`config.mk`:
```
export PLATFORM = ihp-sg13g2
export DESIGN_NAME = fifo_wr_arbiter
export DESIGN_NICKNAME = d
export VERILOG_FILES = /design/src/rtl/fifo_arb_pkg.sv /design/src/rtl/fifo_wr_arbiter_rr_pick.sv /design/src/rtl/fifo_wr_arbiter.sv
export SDC_FILE = /design/constraint.sdc
export NUM_CORES = 1
export LEC_CHECK = 0
export ABC_AREA = 1
export BUFFER_PORTS_ARGS = -buffer_cell sg13g2_buf_2
export CORE_MARGIN = 30
export CORE_UTILIZATION = 36
export CTS_CLUSTER_SIZE = 6
export DETAILED_ROUTE_END_ITERATION = 8
export GPL_TIMING_DRIVEN = 0
export PLACE_DENSITY_LB_ADDON = 0.25
export SLEW_MARGIN = 20
export SYNTH_ARGS = -nofsm -noshare
export SYNTH_HDL_FRONTEND = slang
export SYNTH_HIERARCHICAL = 1
export SYNTH_SLANG_ARGS = --single-unit
```
`constraint.sdc`:
```
create_clock -name clock -period 3.2 [get_ports clock]
set_clock_uncertainty 0.1 [all_clocks]
set_input_delay 0.16 -clock clock [delete_from_list [all_inputs] [get_ports clock]]
set_output_delay 0.16 -clock clock [all_outputs]
set_load 0.005 [all_outputs]
```
`src/rtl/fifo_arb_pkg.sv`:
```
// Shared types and default sizing for the FIFO write-side arbiter.
package fifo_arb_pkg;

  typedef enum logic {
    ARB_IDLE = 1'b0,
    ARB_OWN  = 1'b1
  } arb_state_t;

  localparam int ARB_N_REQ     = 4;
  localparam int ARB_DATA_W    = 8;
  localparam int ARB_MAX_BURST = 4;

endpackage

```
`src/rtl/fifo_wr_arbiter_rr_pick.sv`:
```
// rr_pick: combinational round-robin selector. Returns the first requester
// found searching upward from last+1, wrapping around to last itself.
module rr_pick
  import fifo_arb_pkg::*;
#(
  parameter  int N_REQ = ARB_N_REQ,
  localparam int IDX_W = (N_REQ > 1) ? $clog2(N_REQ) : 1
) (
  input  logic [N_REQ-1:0] req,
  input  logic [IDX_W-1:0] last,
  output logic             valid,
  output logic [IDX_W-1:0] idx
);

  logic [IDX_W-1:0] cand;

  // Walk candidates from farthest (last itself) to nearest (last+1) so the
  // nearest requester is the one left standing in idx.
  always_comb begin
    // NOTE: every output of a combinational block gets a default before any
    // conditional assignment; a path that skips one would infer a latch.
    valid = 1'b0;
    idx   = '0;
    cand  = '0;
    for (int k = N_REQ; k >= 1; k--) begin
      cand = IDX_W'((int'(last) + k) % N_REQ);
      if (req[cand]) begin
        valid = 1'b1;
        idx   = cand;
      end
    end
  end

endmodule

```
`src/rtl/fifo_wr_arbiter.sv`:
```
// fifo_wr_arbiter: shares the FIFO write port among N_REQ producers with
// round-robin grants of at most MAX_BURST beats, stalling on fifo_full.
module fifo_wr_arbiter
  import fifo_arb_pkg::*;
#(
  parameter  int N_REQ     = ARB_N_REQ,
  parameter  int DATA_W    = ARB_DATA_W,
  parameter  int MAX_BURST = ARB_MAX_BURST,
  localparam int IDX_W     = $clog2(N_REQ),
  localparam int CNT_W     = (MAX_BURST > 1) ? $clog2(MAX_BURST) : 1
) (
  input  logic                    clock,
  input  logic                    reset,
  input  logic [N_REQ-1:0]        req,
  input  logic [N_REQ*DATA_W-1:0] data,
  output logic [N_REQ-1:0]        ack,
  input  logic                    fifo_full,
  output logic                    fifo_write,
  output logic [DATA_W-1:0]       fifo_datain,
  output logic [IDX_W-1:0]        grant_id,
  output logic                    busy
);

  arb_state_t       state, state_nxt;
  logic [IDX_W-1:0] owner, owner_nxt;
  logic [IDX_W-1:0] last_owner, last_nxt;
  logic [CNT_W-1:0] beat_cnt, cnt_nxt;
  logic             pick_valid;
  logic [IDX_W-1:0] pick_idx;
  logic             accept;
  logic             last_beat;

  rr_pick #(.N_REQ(N_REQ)) u_pick (
    .req   (req),
    .last  (last_owner),
    .valid (pick_valid),
    .idx   (pick_idx)
  );

  // Write-side outputs are decoded straight from state and inputs so that
  // reset clears them immediately and fifo_full acts within the same cycle.
  assign busy        = (state == ARB_OWN);
  assign accept      = busy & req[owner] & ~fifo_full;
  assign fifo_write  = accept;
  assign ack         = accept ? (N_REQ'(1) << owner) : '0;
  assign fifo_datain = data[owner*DATA_W +: DATA_W];
  assign grant_id    = owner;
  assign last_beat   = (beat_cnt == CNT_W'(MAX_BURST - 1));

  // Next-state decision: arbitrate in IDLE, count/stall/release in OWN.
  always_comb begin
    state_nxt = state;
    owner_nxt = owner;
    cnt_nxt   = beat_cnt;
    last_nxt  = last_owner;
    case (state)
      ARB_IDLE: begin
        if (pick_valid) begin
          state_nxt = ARB_OWN;
          owner_nxt = pick_idx;
          cnt_nxt   = '0;
        end
      end
      ARB_OWN: begin
        if (!req[owner]) begin
          state_nxt = ARB_IDLE;
          last_nxt  = owner;
        end else if (accept && last_beat) begin
          state_nxt = ARB_IDLE;
          last_nxt  = owner;
        end else if (accept) begin
          cnt_nxt = beat_cnt + 1'b1;
        end
        // Otherwise fifo_full is stalling the owner: hold owner and count.
      end
      default: state_nxt = ARB_IDLE;
    endcase
  end

  // State, owner, burst count and round-robin pointer registers.
  always_ff @(posedge clock or posedge reset) begin
    // NOTE: sequential state uses non-blocking assignments so every register
    // samples pre-edge values regardless of process evaluation order.
    if (reset) begin
      state      <= ARB_IDLE;
      owner      <= '0;
      beat_cnt   <= '0;
      last_owner <= IDX_W'(N_REQ - 1);
    end else begin
      state      <= state_nxt;
      owner      <= owner_nxt;
      beat_cnt   <= cnt_nxt;
      last_owner <= last_nxt;
    end
  end

endmodule

```
==> parameters.txt, run 1 <==
Parameter                              Value

Power
  Power share of the clock group ... about 5.5%
  Net switching power ... ~310 uW
  Proportion of power drawn by flip-flops and latches ... 29.8%
  Maximum resistive drop on vdd ... around 3400 uV
  Internal Power ... about 380 uW
  Static leakage power ... 119 nW
  Share of total power in combinational logic ... 64.7%
  PwrDens ... 361 nW/um^2
  Final Power ... ~700 uW
  Switching part of the total power ... between 40 and 50%

Global routing
  Total routing usage reported by global routing ... 4.29%
  Pin count of the biggest net entering global routing ... 9
  Global-route wire length before repair ... 6740 um
  Antenna violations before repair ... 0
  Total gr overflow ... 0
  Via count of the first global-routing pass ... 930

Worst hold path
  Launch instance of the worst min-delay path ... beat_cnt[1]
  Cell count of the worst hold path ... 2
  Hold Path Sink ... beat_cnt[1]
  Min-delay worst type ... reg2reg

Worst setup path
  Worst R2R Path Depth ... 10
  R2r endpoint ... beat_cnt[0]
  Longest individual stage delay on the worst path ... roughly 170 ps
  Launch instance of the worst register-to-register path ... last_owner[0]
  Register-to-Register Setup Slack ... about 1900 ps
  Largest fanout on the critical path ... 8
  Kind of cell adding the most delay to the critical path ... simple AND/OR/NAND/NOR gates
  Critical Path End Type ... register
  Worst path most repeated cell ... sg13g2_nand2_1
  Crit path DAT ... 1200 ps
  Count of buffer and inverter cells on the critical path ... 2
  Type of the worst setup path ... reg2reg
  Cell breakdown of the critical path ... inv_1, inv_4, nand2_1, nand2_2, nand2_1, nand2b_1, nand2_1, nand2_2, nand2_1, nand2_1
  Required time reported for the critical path endpoint ... 3130 ps
  Startpoint type of the worst setup path ... register
  CP max stage cell ... sg13g2_dfrbpq_1

Job
  Max-cap check violation count ... 0

STA
  Final worst hold slack ... 223 ps
  Final critical-path setup slack ... 1930 ps
  Fmax achieved ... approximately 790 MHz
  Post-Route Setup TNS ... 0 ps
  Count of endpoints failing setup in the final report ... 0
  Fin crit period ... 1270 ps
  RSZ-0062 raised after global routing ... no
  Number of slew-limit violations in the final report ... 0
  Pins over their fanout limit ... 0
  Hold violation count in the final report ... 0
  Actual transition at the worst max-transition pin ... 212 ps
  Worst slew margin ... 91.6%
  Final cycle utilization of the critical path ... 39.7%

Yosys
  Most used flip-flop cell after synthesis ... sg13g2_dfrbpq_1
  Synthesized area ... 1390 um^2
  Post-synthesis instance total ... between 100 and 150
  Synthesized netlist net count ... 168
  Average instance area after synthesis ... 10.7 um^2
  Count of synthesis-stage warnings from yosys ... 4
  Fraction of post-synthesis cell area in the top cell type by area ... 24.7%
  Cell types with the largest area share after synthesis ... sg13g2_dfrbpq_1 25%, sg13g2_nand2_1 19%, sg13g2_a22oi_1 9.4%
  Share of synthesized area occupied by flip-flops and latches ... 24.7%
  Yosys top cell by area ... sg13g2_dfrbpq_1
  Synth unique cells ... 18
  Number of synthesized register bits ... 7

Placement
  Placed cells ... ~180
  Routability Congestion ... 0.587
  Port Buffer Count ... 54
  Post-placement worst setup slack ... 1930 ps
  Placed cell areas ... 1880 um^2
  Final HPWL from detailed placement ... 4140 um

Detailed routing
  Detailed Route WL ... ~4600 um
  Via Count ... 975
  Count of TritonRoute iterations in the first routing pass ... 4
  Initial detailed-routing violation count ... 64
  DRC errors left ... 0
  Routed vias/inst ... ~5.2
  Wirelength per Cell ... 24.5 um
  Number of antenna-violating nets in the routed design ... 0

Final layout
  Layout fillers ... 251
  Final core utilization ... 51.6%
  Most common cell after layout, fill and taps aside ... sg13g2_buf_2
  Top library cells by usage in the layout, fill and taps aside ... 57 x sg13g2_buf_2, 36 x sg13g2_nand2_1, 16 x sg13g2_inv_1
  Cell area after layout ... 1920 um^2
  P&R area growth vs syn ... 38.2%
  Fraction of layout instances using a drive strength above 1 ... 41.5%
  Post-route non-filler standard cell count ... around 190
  Diodes inserted ... 0
  Number of nets at the end of the flow ... 228

Floorplanning
  Die height ... 122 um
  Boundary Pins ... 55
  Initial Utilization ... 37.3%
  CORE AREA ... 3720 um^2
  Number of standard-cell rows in the floorplan ... 16
  Die X ... 122 um
  # Taps ... 0
  Total Die Area ... about 15000 um^2

CTS
  Hold-fix buffers, CTS ... 0
  Number of buffers created by CTS ... 3
  Sink Count ... 7
  H-tree depth reported by CTS ... 1
  Maximum root-to-sink buffer count ... 2
  Post-CTS setup-driven buffer insertion count ... 0
  Clock edge transition at the registers on the reported setup and hold paths ... 40 ps
  Source-to-sink clock delay at the later pin of the worst-skew pair ... 150 ps
  CTS resizes ... 0
  Clock tree from TritonCTS ... done
  Clock Root Buffer ... sg13g2_buf_2

Run status
  Result of the run ... finished clean
## final cells by class
| type | instances | area [um^2] | share of cell area, % |
|---|---|---|---|
| clock buffer | 3 | 27.2 | 1.42 |
| inverter | 18 | 114 | 5.97 |
| clock inverter | 1 | 5.44 | 0.284 |
| timing repair buffer | 55 | 497 | 25.9 |
| sequential | 7 | 343 | 17.9 |
| multi-input combinational | 104 | 929 | 48.5 |
## cell usage after synthesis, types with 2 or more instances
| cell type | n |
|---|---|
| sg13g2_nor2b_2 | 3 |
| sg13g2_dfrbpq_1 | 7 |
| sg13g2_nand2_2 | 11 |
| sg13g2_a22oi_1 | 12 |
| sg13g2_inv_1 | 15 |
| sg13g2_nand3_1 | 9 |
| sg13g2_inv_4 | 3 |
| sg13g2_nand2b_1 | 4 |
| sg13g2_nor3_1 | 2 |
| sg13g2_o21ai_1 | 4 |
| sg13g2_nor2_2 | 3 |
| sg13g2_nor2_1 | 13 |
| sg13g2_nand2_1 | 36 |
| sg13g2_a21oi_1 | 3 |
## kinds of logic after synthesis
family	synth area share [%]
buf+inv	8.25
flops	24.7
compound gates	15.0
simple gates	49.9
xor+xnor	2.09
## layer usage
layer	wire (um)	global-route usage (%)
Metal5	0	0
Metal3	1730	5.46
Metal2	2760	12.6
Metal4	109	0
## power groups by stage
stage	Sequential [mW]	Clock (mW)	Combinational, mW
6_report	0.206	0.0384	0.448
5_1_grt	0.211	0.0438	0.503
4_1_cts	0.207	0.0404	0.454
3_5_place_dp	0.208	0	0.454
3_3_place_gp	0.208	0	0.435
2_1_floorplan	0.204	0	0.290
## worst min-delay path, cell delays in order (launching register included)
cell             delay (ps)
sg13g2_dfrbpq_1         190
sg13g2_nand3_1           50
sg13g2_nand2_1           50
## state kept, by name, summed over array words and instances (netlist names)
register    count
beat_cnt        2
busy            1
grant_id        2
last_owner      2
## how the worst max path moves through the flow
stage / end / slack [ps] / startpoint / cells after the start
after global routing: ack[0] / 1790 / grant_id[0] / 7
after CTS: ack[0] / 1900 / grant_id[0] / 7
final: beat_cnt[0] / 1930 / last_owner[0] / 10
after floorplan: beat_cnt[1] / 2110 / last_owner[0] / 9
after detailed placement: beat_cnt[0] / 1930 / last_owner[0] / 10
after global placement: beat_cnt[1] / 1960 / last_owner[0] / 10
No activity file was read; power rests on OpenSTA's default activity.
==> run 2: changes to the inputs <==
- clock period: 3.2 -> 1.1 ns (I/O delays scaled with it)
==> run 2 against run 1 <==
Compared with the run above:
- utilization up 6.8 points
- global-route usage rose by 0.15 points
- register-to-register slack worse by 1900 ps
- critical path type unchanged
- sequential share of layout area shrank 1.8 points
- combinational power grew to 3.6 times the previous value
- final area grew 13%
- clock power increased to 2.9 times the previous value
- via count is 8.7% higher
==> parameters.txt, run 2 (same netlist as run 1, synthesis figures left out) <==
Parameter                              Value

Run status
  Result of the run ... finished clean

STA
  Final worst hold slack ... 144 ps
  Pins over their fanout limit ... 0
  Hold violation count in the final report ... 0
  Fin crit period ... 1100 ps
  Final critical-path setup slack ... 2.87 ps
  Number of slew-limit violations in the final report ... 0
  Worst slew margin ... just over 90%
  Final cycle utilization of the critical path ... 99.7%
  Fmax achieved ... between 900 and 1000 MHz
  Actual transition at the worst max-transition pin ... 186 ps
  RSZ-0062 raised after global routing ... yes
  Count of endpoints failing setup in the final report ... 0
  Post-Route Setup TNS ... 0 ps

Worst hold path
  Min-delay worst type ... in2reg
  Hold Path Sink ... last_owner[1]
  Cell count of the worst hold path ... 5
  Launch instance of the worst min-delay path ... fifo_full

Floorplanning
  Total Die Area ... 14900 um^2
  CORE AREA ... 3720 um^2
  Die X ... 122 um
  # Taps ... 0
  Boundary Pins ... 55
  Number of standard-cell rows in the floorplan ... 16
  Initial Utilization ... 37.3%
  Die height ... 122 um

Detailed routing
  Metal3 WL post-DR ... 1820 um
  Detailed Route WL ... 4950 um
  Via Count ... around 1100
  Count of TritonRoute iterations in the first routing pass ... 4
  Metal2 routed wirelength after detailed routing ... ~3000 um
  Wirelength per Cell ... 24.1 um
  Total Metal4 wirelength after detailed routing ... around 130 um
  Initial detailed-routing violation count ... 85
  DRC errors left ... 0
  Topmost layer with routed signal wires ... Metal4
  Number of antenna-violating nets in the routed design ... 0
  Routed vias/inst ... 5.17

Worst setup path
  Count of buffer and inverter cells on the critical path ... 3
  Startpoint type of the worst setup path ... register
  Required time reported for the critical path endpoint ... 1040 ps
  Worst path most repeated cell ... sg13g2_nand2_2
  Longest individual stage delay on the worst path ... ~250 ps
  CP max stage cell ... sg13g2_dfrbpq_2
  Kind of cell adding the most delay to the critical path ... flip-flops
  Cell breakdown of the critical path ... inv_4, nand2_2, nor2b_2, nor2_2, nand2_2, buf_2, a21oi_2, buf_1, o21ai_1
  Register-to-Register Setup Slack ... 3 ps
  Worst R2R Path Depth ... 9
  Launch instance of the worst register-to-register path ... grant_id[0]
  Type of the worst setup path ... reg2reg
  R2r endpoint ... last_owner[0]
  Crit path DAT ... between 1000 and 1500 ps
  Critical Path End Type ... register
  Largest fanout on the critical path ... 6

CTS
  Source-to-sink clock delay at the later pin of the worst-skew pair ... 150 ps
  Clock tree from TritonCTS ... done
  Maximum root-to-sink buffer count ... 2
  Clock Root Buffer ... sg13g2_buf_2
  H-tree depth reported by CTS ... 1
  Sink Count ... 7
  Number of buffers created by CTS ... 3
  Clock edge transition at the registers on the reported setup and hold paths ... 50 ps

Placement
  Routability Congestion ... 0.587
  Post-placement worst setup slack ... -174 ps
  Port Buffer Count ... 54
  Final HPWL from detailed placement ... 4140 um

Power
  Maximum resistive drop on vdd ... 18500 uV
  Static leakage power ... roughly 110 nW
  PwrDens ... between 1000 and 1500 nW/um^2

Job
  Max-cap check violation count ... 0

Final layout
  Fraction of layout instances using a drive strength above 1 ... between 50 and 60%
  Top library cells by usage in the layout, fill and taps aside ... 60 x sg13g2_buf_2, 26 x sg13g2_nand2_1, 21 x sg13g2_nand2_2
  P&R area growth vs syn ... 56.5%
  Most common cell after layout, fill and taps aside ... sg13g2_buf_2
  Number of nets at the end of the flow ... around 250
  Diodes inserted ... 0

Global routing
  Total gr overflow ... 0
  Antenna violations before repair ... 0
  Total routing usage reported by global routing ... 4.44%
  Global-route wire length before repair ... 6990 um
  Via count of the first global-routing pass ... 949
  Pin count of the biggest net entering global routing ... 9
==> run 2: changes by cell type in the layout (fill, tap and decap cells not counted), sizes merged <==
cell  before  now
buf       58   75
==> run 2: timing repair <==
item,4_1_cts,5_1_grt
hold buffers,0,0
setup buffers,6,11
resized for setup,7,29
setup endpoints to repair,15,19
pin swaps,1,10
==> run 2: how the worst max path moves through the flow <==
stage,from,endpoint,slack [ps],cells after the start
after floorplan,last_owner[0],beat_cnt[1],9,9
after global placement,last_owner[0],beat_cnt[1],-140,10
after detailed placement,last_owner[0],beat_cnt[0],-170,10
after CTS,last_owner[0],beat_cnt[0],3,10
after global routing,grant_id[0],last_owner[0],-50,9
final,grant_id[0],last_owner[0],3,9
==> run 2: final cells by class <==
cell class	instances	area, um^2
clock buffers	3	27.2
clock inverters	1	5.44
fillers	232	1550
inverters	18	142
multi-input cells	104	1020
flip-flops and latches	7	348
repair buffers	72	626
==> run 2: worst min-delay path: stages <==
cell and delay (ps):
sg13g2_buf_2 60, sg13g2_nand2b_1 70, sg13g2_a21oi_2 90, sg13g2_nand2_2 40
sg13g2_o21ai_1 40
==> run 2: metal layers <==
metal,vias up,global-route usage [%]
Metal1,576,-
Metal2,466,13.2
Metal3,18,5.51
Metal4,0,0
Metal5,-,0
==> run 2: stage by stage <==
stage                     power, mW  instance area, um^2  std cells  util, %
after floorplan                1.44                 1390        129        -
after global placement         1.87                 1880        183     50.5
after detailed placement       1.93                 1880        184     50.7
after CTS                      2.11                 1980        194     53.3
after global routing           2.56                 2170        205     58.4
final                          2.37                 2170        205     58.4
==> run 2: report_power, final <==
part	internal, mW	total (mW)	switching, mW
sequential	0.533	0.629	0.0965
clock	0.0565	0.113	0.0563
combinational	0.707	1.63	0.921
total	1.30	2.37	1.07
==> run 3: changes to the inputs <==
- BUFFER_PORTS_ARGS: -buffer_cell sg13g2_buf_2 -> unset
- DONT_BUFFER_PORTS: unset -> 1
- SLEW_MARGIN: 20 -> unset
==> run 3 against run 2 <==
Compared with the run above:
- flip-flop and latch count is the same
- routed wire length down 6.3%
- cell count fell by 26%
- sequential share of layout area rose by 4.9 points
- utilization shrank 14 points
- count of clock-buffer cells in the layout stayed put
- largest cell class unchanged
- highest routed layer unchanged
==> parameters.txt, run 3 (same netlist as run 1, synthesis figures left out) <==
Parameter                              Value

STA
  Final critical-path setup slack ... 8.39 ps
  Number of slew-limit violations in the final report ... 0
  Final worst hold slack ... 90.3 ps
  Hold violation count in the final report ... 0
  Fmax achieved ... 916 MHz
  Pins over their fanout limit ... 0
  Actual transition at the worst max-transition pin ... between 150 and 200 ps
  Fin crit period ... between 1000 and 1500 ps
  RSZ-0062 raised after global routing ... yes
  Worst slew margin ... 92.6%
  Final cycle utilization of the critical path ... 99.2%
  Count of endpoints failing setup in the final report ... 0

Placement
  Routability Congestion ... 0.623
  Final HPWL from detailed placement ... 3760 um
  Port Buffer Count ... 0
  Placed cell areas ... 1390 um^2
  Placed cells ... 130
  Post-placement worst setup slack ... -162 ps

Detailed routing
  DRC errors left ... 0
  Initial detailed-routing violation count ... 71
  Via Count ... 926
  Detailed Route WL ... 4640 um
  Routed vias/inst ... ~6.1
  Metal3 WL post-DR ... 1740 um
  Total Metal4 wirelength after detailed routing ... 106 um
  Count of TritonRoute iterations in the first routing pass ... 4
  Topmost layer with routed signal wires ... Metal4
  Wirelength per Cell ... 30.7 um
  Metal2 routed wirelength after detailed routing ... between 2000 and 3000 um
  Number of antenna-violating nets in the routed design ... 0

Final layout
  Post-route non-filler standard cell count ... 151
  Multi-input gate area in the final layout ... 1010 um^2
  Top library cells by usage in the layout, fill and taps aside ... 26 x sg13g2_nand2_1, 21 x sg13g2_nand2_2, 16 x sg13g2_buf_1
  Cell area after layout ... about 1700 um^2
  Layout fillers ... approximately 260
  P&R area growth vs syn ... 19.9%
  Number of nets at the end of the flow ... roughly 190
  Diodes inserted ... 0
  Sequential cell area ... roughly 350 um^2
  Most common cell after layout, fill and taps aside ... sg13g2_nand2_1
  Fraction of layout instances using a drive strength above 1 ... between 30% and 40%

Worst setup path
  Largest fanout on the critical path ... 8
  Startpoint type of the worst setup path ... register
  Type of the worst setup path ... reg2reg
  Critical Path End Type ... register
  Required time reported for the critical path endpoint ... 1030 ps
  Crit path DAT ... 1020 ps

Worst hold path
  Min-delay worst type ... in2async

Floorplanning
  Die X ... around 120 um
  Boundary Pins ... between 50 and 60
  Initial Utilization ... 37.3%
  Number of standard-cell rows in the floorplan ... 16
  Total Die Area ... 14900 um^2
  Die height ... about 120 um
  # Taps ... 0
  CORE AREA ... around 3700 um^2

CTS
  Number of buffers created by CTS ... 3
  Hold-fix buffers, CTS ... 0
  Maximum root-to-sink buffer count ... 2
  Clock Root Buffer ... sg13g2_buf_2
  Sink Count ... 7
  H-tree depth reported by CTS ... 1
  Clock tree from TritonCTS ... done
  Source-to-sink clock delay at the later pin of the worst-skew pair ... around 150 ps
  Clock edge transition at the registers on the reported setup and hold paths ... 40 ps

Power
  Proportion of power drawn by flip-flops and latches ... between 30% and 40%
  PwrDens ... 1270 nW/um^2
  Switching part of the total power ... 47.9%
  Final Power ... ~2.1 mW
  Net switching power ... just over 1 mW
  Static leakage power ... 132 nW
  Power share of the clock group ... approximately 5.2%
  Internal Power ... approximately 1.1 mW
  Share of total power in combinational logic ... 64.3%
  Maximum resistive drop on vdd ... 11200 uV

Global routing
  Total gr overflow ... 0
  Global-route wire length before repair ... 6290 um
  Total routing usage reported by global routing ... 4.00%
  Via count of the first global-routing pass ... around 840
  Pin count of the biggest net entering global routing ... 9
  Antenna violations before repair ... 0

Run status
  Result of the run ... finished clean

Job
  Max-cap check violation count ... 0
run 3: path summary, 6_finish.rpt:
kind	slack, ps	start	endpoint	cells past startpoint
setup reg to reg	8	last_owner[0]	grant_id[0]	10
hold / removal	90	reset	grant_id[0]	1
hold reg to reg	230	beat_cnt[1]	beat_cnt[1]	2
min in group clock	90	req[3]	grant_id[1]	4
max in group asynchronous	780	reset	beat_cnt[1]	1
setup / recovery	8	last_owner[0]	grant_id[0]	10
run 3: through the flow:
stage          setup TNS (ps)  util [%]
2_1_floorplan               0         -
3_3_place_gp             -587      37.3
3_5_place_dp             -578      37.5
4_1_cts                 -13.2      39.6
5_1_grt                  -201      44.7
6_report                    0      44.7
run 3: repair_timing:
item / in CTS / in global routing
resized for setup: 6 / 24
gates cloned: 0 / 0
pin swaps: 0 / 13
setup buffers: 4 / 13
setup endpoints to repair: 10 / 12
run 3: routing by layer:
layer / up-vias / global-route usage (%)
Metal1: 466 / -
Metal2: 442 / 11.6
Metal3: 18 / 5.22
Metal4: 0 / 0
Metal5: - / 0
run 3: layout make-up:
cell class,count,area share (%)
multi-input cells,104,60.8
flip-flops and latches,7,21.0
inverters,18,8.19
repair buffers,18,8.08
clock buffers,3,1.64
clock inverters,1,0.328
run 3: power groups by stage:
| stage | clock (mW) | sequential [mW] | combinational (mW) |
|---|---|---|---|
| finish | 0.110 | 0.642 | 1.36 |
| global route | 0.124 | 0.655 | 1.50 |
| CTS | 0.112 | 0.630 | 1.10 |
| detailed placement | 0 | 0.621 | 1.07 |
| global placement | 0 | 0.617 | 1.02 |
| floorplan | 0 | 0.594 | 0.842 |
run 3: critical path, stage by stage, from the launching register on:
cell and delay, ps:
sg13g2_dfrbpq_2 220, sg13g2_inv_8 40, sg13g2_buf_1 70, sg13g2_xor2_1 120, sg13g2_nor2_2 90, sg13g2_nor2_2 50
sg13g2_nand2_2 40, sg13g2_nand3_1 90, sg13g2_nand2_2 60, sg13g2_nor2_2 40, sg13g2_a21oi_2 60
